===== src/rtl/alu_cmd_issue_if.sv =====
// ---------------------------------------------------------------------------
// alu_cmd_issue_if
// Handshake bundle for the ALU command issue stage.
//   Command channel : cmd_valid, cmd_ready, cmd_a[7:0], cmd_b[7:0], cmd_op[3:0]
//   Result channel  : res_valid, res_ready, res_data[15:0], res_op[3:0], res_err
// Modports:
//   master - command producer / result consumer (drives cmd_*, res_ready)
//   slave  - the issue stage (drives cmd_ready, res_*)
// ---------------------------------------------------------------------------
interface alu_cmd_issue_if;
    logic        cmd_valid;
    logic        cmd_ready;
    logic [7:0]  cmd_a;
    logic [7:0]  cmd_b;
    logic [3:0]  cmd_op;
    logic        res_valid;
    logic        res_ready;
    logic [15:0] res_data;
    logic [3:0]  res_op;
    logic        res_err;

    modport master (
        output cmd_valid, cmd_a, cmd_b, cmd_op, res_ready,
        input  cmd_ready, res_valid, res_data, res_op, res_err
    );

    modport slave (
        input  cmd_valid, cmd_a, cmd_b, cmd_op, res_ready,
        output cmd_ready, res_valid, res_data, res_op, res_err
    );
endinterface


===== src/rtl/alu_cmd_issue.sv =====
// ---------------------------------------------------------------------------
// alu_cmd_issue
// Command issue/capture stage in front of an 8-bit combinational ALU.
// Commands are buffered in a DEPTH-entry FIFO, issued one at a time onto the
// ALU ports for exactly one cycle, and the 16-bit result is registered and
// offered on a valid/ready result channel tagged with its opcode.
//
// Ports:
//   clk        in   rising-edge clock
//   rst        in   synchronous active-high reset
//   bus        slave modport of alu_cmd_issue_if (cmd_* and res_* channels)
//   alu_a      out  ALU operand a (registered)
//   alu_b      out  ALU operand b (registered)
//   alu_com    out  ALU opcode (registered)
//   alu_en     out  ALU enable; ALU output is high-Z while low
//   alu_y      in   ALU result, sampled only while issuing
//   cmd_count  out  FIFO occupancy, 0..DEPTH
//
// Optional feature: define ALU_DIV0_GUARD_EN to suppress MOD/DIV by zero.
// The ALU is then left disabled and the result is forced to 16'hFFFF with
// res_err set. Without the macro every command is issued and res_err is 0.
// ---------------------------------------------------------------------------
module alu_cmd_issue #(
    parameter int unsigned DEPTH = 4,
    parameter int unsigned CNT_W = 3
) (
    input  logic                 clk,
    input  logic                 rst,
    alu_cmd_issue_if.slave       bus,
    output logic [7:0]           alu_a,
    output logic [7:0]           alu_b,
    output logic [3:0]           alu_com,
    output logic                 alu_en,
    input  logic [15:0]          alu_y,
    output logic [CNT_W-1:0]     cmd_count
);
    localparam int unsigned PTR_W = $clog2(DEPTH);

    localparam logic [1:0] IDLE   = 2'd0;
    localparam logic [1:0] ISSUE  = 2'd1;
    localparam logic [1:0] RESULT = 2'd2;

    logic [1:0]       state;
    logic [7:0]       mem_a  [DEPTH];
    logic [7:0]       mem_b  [DEPTH];
    logic [3:0]       mem_op [DEPTH];
    logic [PTR_W-1:0] wr_ptr;
    logic [PTR_W-1:0] rd_ptr;
    logic [CNT_W-1:0] count;
    logic             push;
    logic             pop;
    logic             load;
    logic             div0;
    logic [15:0]      issue_data;
    logic             res_valid_q;
    logic [15:0]      res_data_q;
    logic [3:0]       res_op_q;

    // Full blocks pushes even when the head is being popped this cycle.
    assign bus.cmd_ready = (count != CNT_W'(DEPTH));
    assign push          = bus.cmd_valid && bus.cmd_ready;
    assign pop           = (state == ISSUE);
    assign cmd_count     = count;

    assign bus.res_valid = res_valid_q;
    assign bus.res_data  = res_data_q;
    assign bus.res_op    = res_op_q;

    // Operand registers take the FIFO head on every entry into ISSUE. In
    // RESULT the previous head was already popped, so count is post-pop.
    always_comb begin
        load = 1'b0;
        if (state == IDLE && count != '0)
            load = 1'b1;
        else if (state == RESULT && res_valid_q && bus.res_ready && count != '0)
            load = 1'b1;
    end

`ifdef ALU_DIV0_GUARD_EN
    logic res_err_q;

    assign div0       = (alu_com == 4'b0000 || alu_com == 4'b0100) && alu_b == 8'd0;
    assign issue_data = div0 ? 16'hFFFF : alu_y;
    assign bus.res_err = res_err_q;

    always_ff @(posedge clk) begin
        if (rst)
            res_err_q <= 1'b0;
        else if (state == ISSUE)
            res_err_q <= div0;
    end
`else
    assign div0        = 1'b0;
    assign issue_data  = alu_y;
    assign bus.res_err = 1'b0;
`endif

    // alu_y is only looked at in ISSUE, so a floating bus elsewhere is harmless.
    assign alu_en = (state == ISSUE) && !div0;

    always_ff @(posedge clk) begin
        if (push) begin
            mem_a[wr_ptr]  <= bus.cmd_a;
            mem_b[wr_ptr]  <= bus.cmd_b;
            mem_op[wr_ptr] <= bus.cmd_op;
        end
    end

    always_ff @(posedge clk) begin
        if (rst) begin
            state       <= IDLE;
            wr_ptr      <= '0;
            rd_ptr      <= '0;
            count       <= '0;
            alu_a       <= '0;
            alu_b       <= '0;
            alu_com     <= '0;
            res_valid_q <= 1'b0;
            res_data_q  <= '0;
            res_op_q    <= '0;
        end else begin
            if (push)
                wr_ptr <= wr_ptr + 1'b1;
            if (pop)
                rd_ptr <= rd_ptr + 1'b1;

            case ({push, pop})
                2'b10:   count <= count + CNT_W'(1);
                2'b01:   count <= count - CNT_W'(1);
                default: count <= count;
            endcase

            if (load) begin
                alu_a   <= mem_a[rd_ptr];
                alu_b   <= mem_b[rd_ptr];
                alu_com <= mem_op[rd_ptr];
            end

            case (state)
                IDLE: begin
                    if (count != '0)
                        state <= ISSUE;
                end
                ISSUE: begin
                    res_data_q  <= issue_data;
                    res_op_q    <= alu_com;
                    res_valid_q <= 1'b1;
                    state       <= RESULT;
                end
                RESULT: begin
                    if (bus.res_ready) begin
                        res_valid_q <= 1'b0;
                        state       <= (count != '0) ? ISSUE : IDLE;
                    end
                end
                default: state <= IDLE;
            endcase
        end
    end
endmodule

===== src/flat_wrapper.sv =====
// flat-port wrapper written by rule: the top's interface ports become plain ports
module alu_cmd_issue_flat 
#(
    parameter int unsigned DEPTH = 4,
    parameter int unsigned CNT_W = 3
)
  (clk, rst, alu_a, alu_b, alu_com, alu_en, alu_y, cmd_count, bus_cmd_valid, bus_cmd_a, bus_cmd_b, bus_cmd_op, bus_res_ready, bus_cmd_ready, bus_res_valid, bus_res_data, bus_res_op, bus_res_err);
  alu_cmd_issue_if bus_i ();
  input  logic clk;
  input  logic rst;
  output logic [7:0] alu_a;
  output logic [7:0] alu_b;
  output logic [3:0] alu_com;
  output logic alu_en;
  input  logic [15:0] alu_y;
  output logic [CNT_W-1:0] cmd_count;
  input wire logic [$bits(bus_i.cmd_valid)-1:0] bus_cmd_valid;
  input wire logic [$bits(bus_i.cmd_a)-1:0] bus_cmd_a;
  input wire logic [$bits(bus_i.cmd_b)-1:0] bus_cmd_b;
  input wire logic [$bits(bus_i.cmd_op)-1:0] bus_cmd_op;
  input wire logic [$bits(bus_i.res_ready)-1:0] bus_res_ready;
  output wire logic [$bits(bus_i.cmd_ready)-1:0] bus_cmd_ready;
  output wire logic [$bits(bus_i.res_valid)-1:0] bus_res_valid;
  output wire logic [$bits(bus_i.res_data)-1:0] bus_res_data;
  output wire logic [$bits(bus_i.res_op)-1:0] bus_res_op;
  output wire logic [$bits(bus_i.res_err)-1:0] bus_res_err;
  assign bus_i.cmd_valid = bus_cmd_valid;
  assign bus_i.cmd_a = bus_cmd_a;
  assign bus_i.cmd_b = bus_cmd_b;
  assign bus_i.cmd_op = bus_cmd_op;
  assign bus_i.res_ready = bus_res_ready;
  assign bus_cmd_ready = bus_i.cmd_ready;
  assign bus_res_valid = bus_i.res_valid;
  assign bus_res_data = bus_i.res_data;
  assign bus_res_op = bus_i.res_op;
  assign bus_res_err = bus_i.res_err;
  alu_cmd_issue #(.DEPTH(DEPTH), .CNT_W(CNT_W)) u_core (.clk(clk), .rst(rst), .bus(bus_i), .alu_a(alu_a), .alu_b(alu_b), .alu_com(alu_com), .alu_en(alu_en), .alu_y(alu_y), .cmd_count(cmd_count));
endmodule

===== config.mk =====
export PLATFORM = asap7
export DESIGN_NAME = alu_cmd_issue_flat
export DESIGN_NICKNAME = d
export VERILOG_FILES = /design/src/rtl/alu_cmd_issue_if.sv /design/src/rtl/alu_cmd_issue.sv /design/src/flat_wrapper.sv
export SDC_FILE = /design/constraint.sdc
export NUM_CORES = 1
export LEC_CHECK = 0
export BUFFER_PORTS_ARGS = -buffer_cell BUFx2_ASAP7_75t_R
export CAP_MARGIN = 20
export CORE_MARGIN = 1
export CORE_UTILIZATION = 50
export CORNER = BC
export DETAILED_ROUTE_END_ITERATION = 10
export PLACE_DENSITY_LB_ADDON = 0.1
export SYNTH_ARGS = -nofsm -noshare
export SYNTH_HDL_FRONTEND = slang
export SYNTH_SLANG_ARGS = --single-unit

===== constraint.sdc =====
# times in ps, capacitances in fF
create_clock -name clk -period 160 [get_ports clk]
set_input_delay 32 -clock clk [delete_from_list [all_inputs] [get_ports clk]]
set_output_delay 32 -clock clk [all_outputs]
set_load 2 [all_outputs]

==> results of run 1 <==
## what timing repair did
action / in CTS / in global routing
gates resized for setup: 38 / 85
hold buffers: 35 / 1
cloned: 4 / 6
pin swaps: 9 / 83
endpoints found under the setup margin: 39 / 139
setup buffers: 13 / 14
hold endpoints to repair: 61 / 1
## per-stage QoR
| stage | TNS (ps) | utilization [%] | hold WS [ps] |
|---|---|---|---|
| after floorplan | 0 | - | 26.7 |
| after global placement | -159 | 56.2 | 43.9 |
| after detailed placement | -191 | 56.2 | 44.1 |
| after CTS | -408 | 62.4 | 0.956 |
| after global routing | -1742 | 64.6 | 0.0207 |
| final | -1307 | 64.6 | 2.55 |
## worst min-delay path: stages
cell    delay (ps)
BUFx2           10
BUFx2           15
OA21x2          17
## cells by family (layout without fill, tap and decap cells)
kind of cell,count (synthesis),in the layout,share of synthesized area (%)
compound gates,237,238,28.0
xor+xnor,1,1,0.187
buf+inv,178,355,11.9
flops,130,130,44.1
other cells,1,1,0.0509
simple gates,150,151,15.7
## where the power goes
| group | leakage [nW] | switching [W] | internal, W |
|---|---|---|---|
| Sequential | 20.8 | 0.000190 | 0.00198 |
| Combinational | 47.5 | 0.000894 | 0.00114 |
| Clock | 5.16 | 0.000542 | 0.000874 |
| Total | 73.4 | 0.00163 | 0.00399 |
## routing by layer
| layer | vias to the layer above | share of wire (%) |
|---|---|---|
| M7 | - | 0 |
| M6 | 0 | 0 |
| M5 | 0 | 2.5 |
| M4 | 65 | 9.8 |
| M3 | 380 | 48 |
| M2 | 3592 | 40 |
| M1 | 2661 | - |
## synth_stat cells (all sizes together)
master	n	area (µm²)
NAND2	43	3.88
DFFHQN	130	37.9
BUF	58	4.93
NOR3	1	0.160
OR3	40	3.50
AO21	114	10.1
OA211	66	7.70
AO211	1	0.233
OA21	40	4.08
AOI211	1	0.175
AND4	3	0.306
XOR2	1	0.160
AND3	50	4.37
AND2	4	0.467
INV	120	5.28
AOI21	15	1.75
NOR2	9	0.787
TIELO	1	0.0437
## final timing paths
path | endpoint | slack (ps)
setup reg to reg | u_core.mem_op[3][3]$_DFFE_PP_ | -21
hold reg to reg | u_core.mem_b[2][6]$_DFFE_PP_ | 44
hold / removal | u_core.mem_a[0][2]$_DFFE_PP_ | 3
setup / recovery | bus_cmd_ready | -27
## flip-flops by register name, indices dropped and copies added (netlist names), 3 cells and up
register,count
u_core.mem_a,32
u_core.bus.res_op,4
u_core.alu_a,8
u_core.mem_b,32
u_core.alu_com,4
u_core.bus.res_data,16
u_core.cmd_count,3
u_core.alu_b,8
u_core.mem_op,16
## final cells by class
type                            count  area, µm²  area share [%]
Clock buffer                       21       4.71            4.30
Inverter                          120       5.53            5.05
Tap cell                           96       2.80            2.56
Tie cell                            1     0.0437          0.0400
Clock inverter                     10      0.816           0.746
Multi-Input combinational cell    390       38.3            35.0
Sequential cell                   130       38.0            34.7
Timing Repair Buffer              204       19.3            17.7
==> out/metrics.yaml, run 1 <==
outcome: "finished with violations"
violations: "negative setup slack"
slew_violations: 0
crit_type: "flip-flop to output pin"
fillers: 926
worstPathRequired_ps: 128
pre_cts_ws_ps: -5.39
grt_pass1_wl_mm: 2.98
p_total_w: 0.00561
detail-route-antenna-nets: 0
hold_path_class: "input port to flip-flop"
clk_latency_ps: 62
hold_depth: 3
drive_gt1_share_pct: 44.1
vias_per_cell: 6.89
layout_common_cells: "DFFHQNx1, INVx1, AO21x1"
core_area_um2: 169
hpwl_mm: 1.28
wl_mm: 1.97
die_h_um: 15.1
crit_slowest_cell: "DFFHQNx2"
arrival_ps: 155
clk_pin_slew_ps: 11
fin_worst_skew_ps: 3.37
leakage_nw: 73.4
p_per_area_nw_per_um2: 51300
syn_nets: 737
wl_m3_um: 934
syn_inst: 697
layout_commonest_cell: "DFFHQNx1"
seq_area_frac_synth_pct: 44.1
die_x_um: 15.1
cp_num_cells: 4
boundaryPins: 87
synthesis.area_um2: 85.9
overflow: 0
gr-usage-m4_pct: 3.15
cts_buffer_depth: 2
use_m3_pct: 19.4
timing.final.crit_share_pct: 117
dr.first_iter.drc_count: 124
port_buffers: 85
worstPathCellList: "BUFx6f -> AND2x4 -> NAND2x1 -> BUFx3"
wl_m2_um: 787
cts_tree: "built"
crit_fanout: 2
gp_congestion: 0.572
grt_max_degree: 27
max_freq_ghz: 5.34
final_hold_viol_count: 0
path_delay_family: "flip-flops"
grt_pass1_vias: 6133
gr-usage-m2_pct: 24.6
htree_levels: 4
grtUsageTotal_pct: 10.3
synth_cell_types: 25
yosys_register_bits: 130
setup_viol: 110
grt-busiest-layer: "M2"
worst-path-buf-inv: 2
area_delta_synth_final_pct: 27.5
crit_path_end_kind: "output pin"
dr_total_vias: 6698
stdcell_area_um2: 109
syn_avg_cell_area_um2: 0.123
wl_per_cell_um: 2.02
cts_root_buf: "BUFx4"
startpoint: "u_core.cmd_count[1]$_SDFFE_PP0P_"
ys_warn_count: 1
reg2reg_from: "u_core.cmd_count[1]$_SDFFE_PP0P_"
tightestPinTransition_ps: 61.5
period_needed_ps: 187
clkSinkCount: 130
num_rows: 48
m4_length_um: 193
drc: 0
ir_drop_uv: 11700
start_util_pct: 50.7
min_from: "bus_cmd_a[2]"
cts_inserted_buffers: 17
nNetsFinal: 904
num_antenna_cells: 0
rr_worst_depth: 8
dieArea_um2: 228
dp.cells: 869
placed_area_um2: 95.2
slew_headroom_pct: 80.8
maxCapViolations: 0
dr.pass1.iters: 4
start_kind: "flip-flop"
max_stage_delay_ps: 44
finalWorstSetupSlack_ps: -27.1
instances_no_fill: 972
rsz0062_at_grt: "yes"
Note: power is estimated with default switching activity, not from simulation.
==> run 2, diff against run 1 <==
--- a/config.mk
+++ b/config.mk
@@ -5,12 +5,12 @@
 export SDC_FILE = /design/constraint.sdc
 export NUM_CORES = 1
 export LEC_CHECK = 0
-export BUFFER_PORTS_ARGS = -buffer_cell BUFx2_ASAP7_75t_R
 export CAP_MARGIN = 20
 export CORE_MARGIN = 1
 export CORE_UTILIZATION = 50
 export CORNER = BC
 export DETAILED_ROUTE_END_ITERATION = 10
+export DONT_BUFFER_PORTS = 1
 export PLACE_DENSITY_LB_ADDON = 0.1
 export SYNTH_ARGS = -nofsm -noshare
 export SYNTH_HDL_FRONTEND = slang
==> constraint.sdc (replaced) <==
# times in ps, capacitances in fF
create_clock -name clk -period 190 [get_ports clk]
set_input_delay 38 -clock clk [delete_from_list [all_inputs] [get_ports clk]]
set_output_delay 38 -clock clk [all_outputs]
set_load 2 [all_outputs]
==> run 2 against run 1 <==
  * The run now ends clean
  * Die area unchanged
  * Worst hold slack got worse by 0.44 ps
  * Setup slack improved by 33 ps
  * Critical endpoint is now alu_en
==> out/metrics.yaml, run 2 (synthesis results as in run 1) <==
boundaryPins: 87  # unchanged
layout_commonest_cell: "DFFHQNx1"
wl_mm: 1.76  # -10%
crit_fanout: 10  # +8
grtUsageTotal_pct: 9.47  # -0.79 points
dieArea_um2: 228  # unchanged
p_sw_w: 0.00127  # -22%
hpwl_mm: 1.15  # -9.9%
worstPathRequired_ps: 152  # +24 ps
start_util_pct: 50.7  # unchanged
top_regs: "u_core.mem_a: 32 flops, u_core.mem_b: 32 flops"
num_antenna_cells: 0  # unchanged
maxCapViolations: 0  # unchanged
detail-route-antenna-nets: 0  # unchanged
grt_max_degree: 41  # +52%
gp_congestion: 0.577  # +0.96%
dr.first_iter.drc_count: 159  # +28%
wl_per_cell_um: 2.03  # +0.59%
clock_power_share_pct: 28.1  # +2.9 points
htree_levels: 4  # unchanged
layout_common_cells: "DFFHQNx1, INVx1, AO21x1"
vias_per_cell: 7.17  # +4.0%
grt_pass1_vias: 5559  # -9.4%
dr.pass1.iters: 4  # unchanged
area_delta_synth_final_pct: 13.8
p_seq_share_pct: 40.9  # +2.3 points
nNetsFinal: 796  # -12%
internal-power_w: 0.00317  # -21%
worstPathCellList: "BUFx3 -> NAND2x2 -> INVx4"
max_freq_ghz: 5.43
port_buffers: 0  # -100%
period_needed_ps: 184
fillers: 913  # -1.4%
outcome: "finished clean"
hold_path_class: "input port to flip-flop"
ir_drop_uv: 10200  # -13%
clkSinkCount: 130  # unchanged
die_h_um: 15.1  # unchanged
slew_headroom_pct: 73.6  # -7.2 points
drive_gt1_share_pct: 33.8  # -10 points
final_hold_viol_count: 0  # unchanged
tightestPinTransition_ps: 84.4  # +22.9 ps
cts_inserted_buffers: 17  # unchanged
drc: 0  # unchanged
multi_input_area_um2: 37.8  # -1.3%
setup_viol: 0  # -100%
slew_violations: 0  # unchanged
p_per_area_nw_per_um2: 45400  # -11%
timing.final.crit_share_pct: 96.9
max_stage_delay_ps: 38  # -6 ps
die_x_um: 15.1  # unchanged
dr_total_vias: 6201  # -7.4%
rsz0062_at_grt: "no"
overflow: 0  # unchanged
arrival_ps: 146  # -9 ps
fin_util_pct: 57.7  # -6.9 points
dp.cells: 765  # -12%
share_comb_of_total_power_pct: 31.0  # -5.2 points
crit_slowest_cell: "DFFHQNx1"
start_kind: "flip-flop"
clk_pin_slew_ps: 13  # +2 ps
instances_no_fill: 865  # -11%
crit_type: "flip-flop to output pin"
crit_path_end_kind: "output pin"
switching_share_pct: 28.7  # -0.25 points
cts_root_buf: "BUFx4"
cts_tree: "built"
leakage_nw: 60.3  # -18%
register_area_um2: 37.9  # about the same
core_area_um2: 169  # unchanged
clk_latency_ps: 62  # about the same
fin_worst_skew_ps: 3.57  # +0.200 ps
cts_buffer_depth: 2  # unchanged
final.setup.tns_ps: 0  # +1307 ps
grt_pass1_wl_mm: 2.76  # -7.3%
num_rows: 48  # unchanged
[run 2: timing repair]
item                                    4_1_cts  5_1_grt
endpoints found under the setup margin        2        1
endpoints found under the hold margin        98        6
resized for setup                             3        1
gates cloned                                  1        0
setup buffers                                 3        2
pin swaps                                     1        0
hold buffers                                 56        6
[run 2: power by group through the flow]
stage	Clock, W	Combinational, W	Sequential (W)
6_report	0.00125	0.00138	0.00182
5_1_grt	0.00129	0.00145	0.00184
4_1_cts	0.00126	0.00137	0.00182
3_5_place_dp	0	0.00129	0.00185
3_3_place_gp	0	0.00128	0.00185
2_1_floorplan	0	0.00119	0.00184
[run 2: layout make-up]
class,count,area share [%]
Timing Repair Buffer,97,8.12
Multi-Input combinational cell,388,38.7
Tie cell,1,0.0448
Tap cell,96,2.87
Clock inverter,8,0.701
Clock buffer,24,5.30
Sequential cell,130,38.8
Timing Repair inverter,1,0.0448
Inverter,120,5.43
[run 2: worst max-delay path: cells and delay by family, from the launching register on]
kind                   cells  cell delay [ps]
buffers and inverters      2               30
AND/OR/NAND/NOR            1               13
flip-flops                 1               38
[run 2: per-stage QoR]
| step | setup WS (ps) | power [W] | cell area, µm² | hold WS [ps] |
|---|---|---|---|---|
| final | 5.95 | 0.00444 | 97.7 | 2.12 |
| after global routing | 0.201 | 0.00457 | 97.7 | 0.0274 |
| after CTS | 2.10 | 0.00445 | 97.1 | 0.275 |
| after detailed placement | 15.4 | 0.00315 | 86.7 | 33.5 |
| after global placement | 18.4 | 0.00313 | 86.7 | 33.2 |
| after floorplan | 26.8 | 0.00303 | 85.9 | 32.7 |
[run 2: path summary, 6_finish.rpt]
path         cells after the start                        startpoint  slack [ps]                             to
max                              3      u_core.state[1]$_SDFFE_PP0P_           6                         alu_en
min                              3                      bus_cmd_b[5]           2   u_core.mem_b[1][5]$_DFFE_PP_
min reg2reg                      2     u_core.mem_op[2][3]$_DFFE_PP_          45  u_core.mem_op[2][3]$_DFFE_PP_
max reg2reg                      6  u_core.cmd_count[0]$_SDFFE_PP0P_           8   u_core.mem_a[0][2]$_DFFE_PP_
[run 2: layer usage]
metal	share of wire, %	wire length (µm)	GRT usage (%)
M2	41	719	22.3
M3	46	814	18.2
M4	10	178	3.14
M5	2.6	46	2.67
M6	0	0	0
M7	0	0	0
==> run 3, diff against run 2 <==
--- a/config.mk
+++ b/config.mk
@@ -11,6 +11,7 @@
 export CORNER = BC
 export DETAILED_ROUTE_END_ITERATION = 10
 export DONT_BUFFER_PORTS = 1
+export MAX_ROUTING_LAYER = M5
 export PLACE_DENSITY_LB_ADDON = 0.1
 export SYNTH_ARGS = -nofsm -noshare
 export SYNTH_HDL_FRONTEND = slang
==> run 3 against run 2 <==
  * First-iteration DRC count decreased by 26%
  * Final area about the same
  * Global-route usage increased by 2.9 points
  * Register-to-register slack about the same
  * Clock power increased by 5%
  * Sequential power about the same
  * Setup slack improved by 1.0 ps
  * Die area unchanged
  * Power increased by 1.5%
  * Critical path type unchanged
==> out/metrics.yaml, run 3 (synthesis results as in run 1) <==
outcome: "finished clean"
tightestPinTransition_ps: 75.4  # -9.01 ps
top_regs: "u_core.mem_a: 32 flops, u_core.mem_b: 32 flops"
period_needed_ps: 183  # -1.01 ps
grtUsageTotal_pct: 12.4  # +2.9 points
hold_path_class: "input port to flip-flop"
drive_gt1_share_pct: 33.5  # -0.35 points
setup_viol: 0  # unchanged
die_h_um: 15.1  # unchanged
cts_inserted_buffers: 17  # unchanged
num_antenna_cells: 0  # unchanged
core_area_um2: 169  # unchanged
cts_tree: "built"
crit_type: "flip-flop to output pin"
ir_drop_uv: 10100  # -0.27%
grt_pass1_wl_mm: 2.77  # +0.40%
cts_root_buf: "BUFx4"
final.setup.tns_ps: 0  # unchanged
wl_m3_um: 818  # +0.49%
arrival_ps: 145  # about the same
drc: 0  # unchanged
cts_buffer_depth: 2  # unchanged
htree_levels: 4  # unchanged
detail-route-antenna-nets: 0  # unchanged
fillers: 901  # -1.3%
start_util_pct: 50.7  # unchanged
hpwl_mm: 1.16  # +0.33%
dp.cells: 765  # unchanged
leakage_nw: 60.5  # +0.30%
dr.pass1.iters: 4  # unchanged
boundaryPins: 87  # unchanged
dieArea_um2: 228  # unchanged
die_x_um: 15.1  # unchanged
dr.first_iter.drc_count: 118  # -26%
crit_fanout: 5  # -5
fin_worst_skew_ps: 3.77  # +0.202 ps
start_kind: "flip-flop"
layout_commonest_cell: "DFFHQNx1"
wl_mm: 1.76  # +0.23%
port_buffers: 0  # unchanged
p_per_area_nw_per_um2: 46100  # +1.5%
vias_per_cell: 7.12  # -0.72%
clk_pin_slew_ps: 12  # about the same
worstPathRequired_ps: 152  # about the same
overflow: 0  # unchanged
instances_no_fill: 861  # -0.46%
dr_total_vias: 6128  # -1.2%
nNetsFinal: 792  # -0.50%
slew_headroom_pct: 76.5  # +2.8 points
wl_per_cell_um: 2.05  # +0.69%
clkSinkCount: 130  # unchanged
maxCapViolations: 0  # unchanged
final_hold_viol_count: 0  # unchanged
clk_latency_ps: 62  # about the same
grt_pass1_vias: 5595  # +0.65%
layout_common_cells: "DFFHQNx1, INVx1, AO21x1"
wl_m2_um: 702  # -2.4%
num_rows: 48  # unchanged
timing.final.crit_share_pct: 96.3  # -0.53 points
slew_violations: 0  # unchanged
grt_max_degree: 41  # unchanged
gp_congestion: 0.609  # +5.6%
max_freq_ghz: 5.46  # +0.55%
m4_length_um: 189  # +6.2%
rsz0062_at_grt: "no"
area_delta_synth_final_pct: 13.8  # about the same
crit_path_end_kind: "output pin"
-- run 3: repair_timing --
| item | CTS | global route |
|---|---|---|
| cloned | 1 | 0 |
| hold buffers | 58 | 0 |
| resized for setup | 3 | 0 |
| pin swaps | 1 | 0 |
| endpoints found under the hold margin | 98 | 0 |
| endpoints found under the setup margin | 2 | 1 |
| setup buffers | 3 | 2 |
-- run 3: cell type report --
| class | instances | area, µm² | share of cell area, % |
|---|---|---|---|
| well taps | 96 | 2.80 | 2.86 |
| repair buffers | 93 | 7.64 | 7.82 |
| repair inverters | 1 | 0.0437 | 0.0447 |
| clock buffers | 25 | 5.61 | 5.74 |
| multi-input cells | 388 | 37.8 | 38.6 |
| clock inverters | 7 | 0.598 | 0.612 |
| tie cells | 1 | 0.0437 | 0.0447 |
| inverters | 120 | 5.29 | 5.41 |
| flip-flops and latches | 130 | 37.9 | 38.8 |
-- run 3: report_power, final --
part / leakage (nW) / internal, W / switching, W / total (W)
registers: 20.7 / 0.00166 / 0.000156 / 0.00182
clock network: 5.88 / 0.000858 / 0.000456 / 0.00131
logic: 33.9 / 0.000709 / 0.000665 / 0.00137
total: 60.5 / 0.00323 / 0.00128 / 0.00451
-- run 3: per-layer routing --
metal / global-route usage, % / vias to the layer above / share of wire [%]
M1: - / 2434 / -
M2: 21.9 / 3298 / 40
M3: 18.5 / 337 / 46
M4: 3.22 / 59 / 11
M5: 2.83 / 0 / 3.0
M6: - / 0 / 0
M7: - / - / 0
-- run 3: final timing paths --
path | start | endpoint | slack (ps) | depth (start not counted)
max | u_core.cmd_count[0]$_SDFFE_PP0P_ | cmd_count[0] | 7 | 2
min | bus_cmd_b[6] | u_core.mem_b[1][6]$_DFFE_PP_ | 3 | 3
max reg2reg | u_core.cmd_count[0]$_SDFFE_PP0P_ | u_core.mem_a[0][2]$_DFFE_PP_ | 9 | 6
min reg2reg | u_core.mem_op[2][3]$_DFFE_PP_ | u_core.mem_op[2][3]$_DFFE_PP_ | 45 | 2
-- run 3: critical path, stage by stage (launching register included) --
cell and delay (ps):
DFFHQNx1 47, BUFx3 22, INVx1 15
-- run 3: stage by stage --
step | utilization [%] | worst slack [ps] | power, W | instance area [µm²] | hold slack (ps)
final | 57.7 | 6.96 | 0.00451 | 97.7 | 2.94
after detailed placement | 51.2 | 15.8 | 0.00315 | 86.7 | 33.5
after floorplan | - | 26.8 | 0.00303 | 85.9 | 32.7
after global placement | 51.2 | 18.4 | 0.00313 | 86.7 | 33.2
after global routing | 57.7 | 0.978 | 0.00463 | 97.7 | 0.277
after CTS | 57.6 | 2.59 | 0.00451 | 97.6 | 0.210
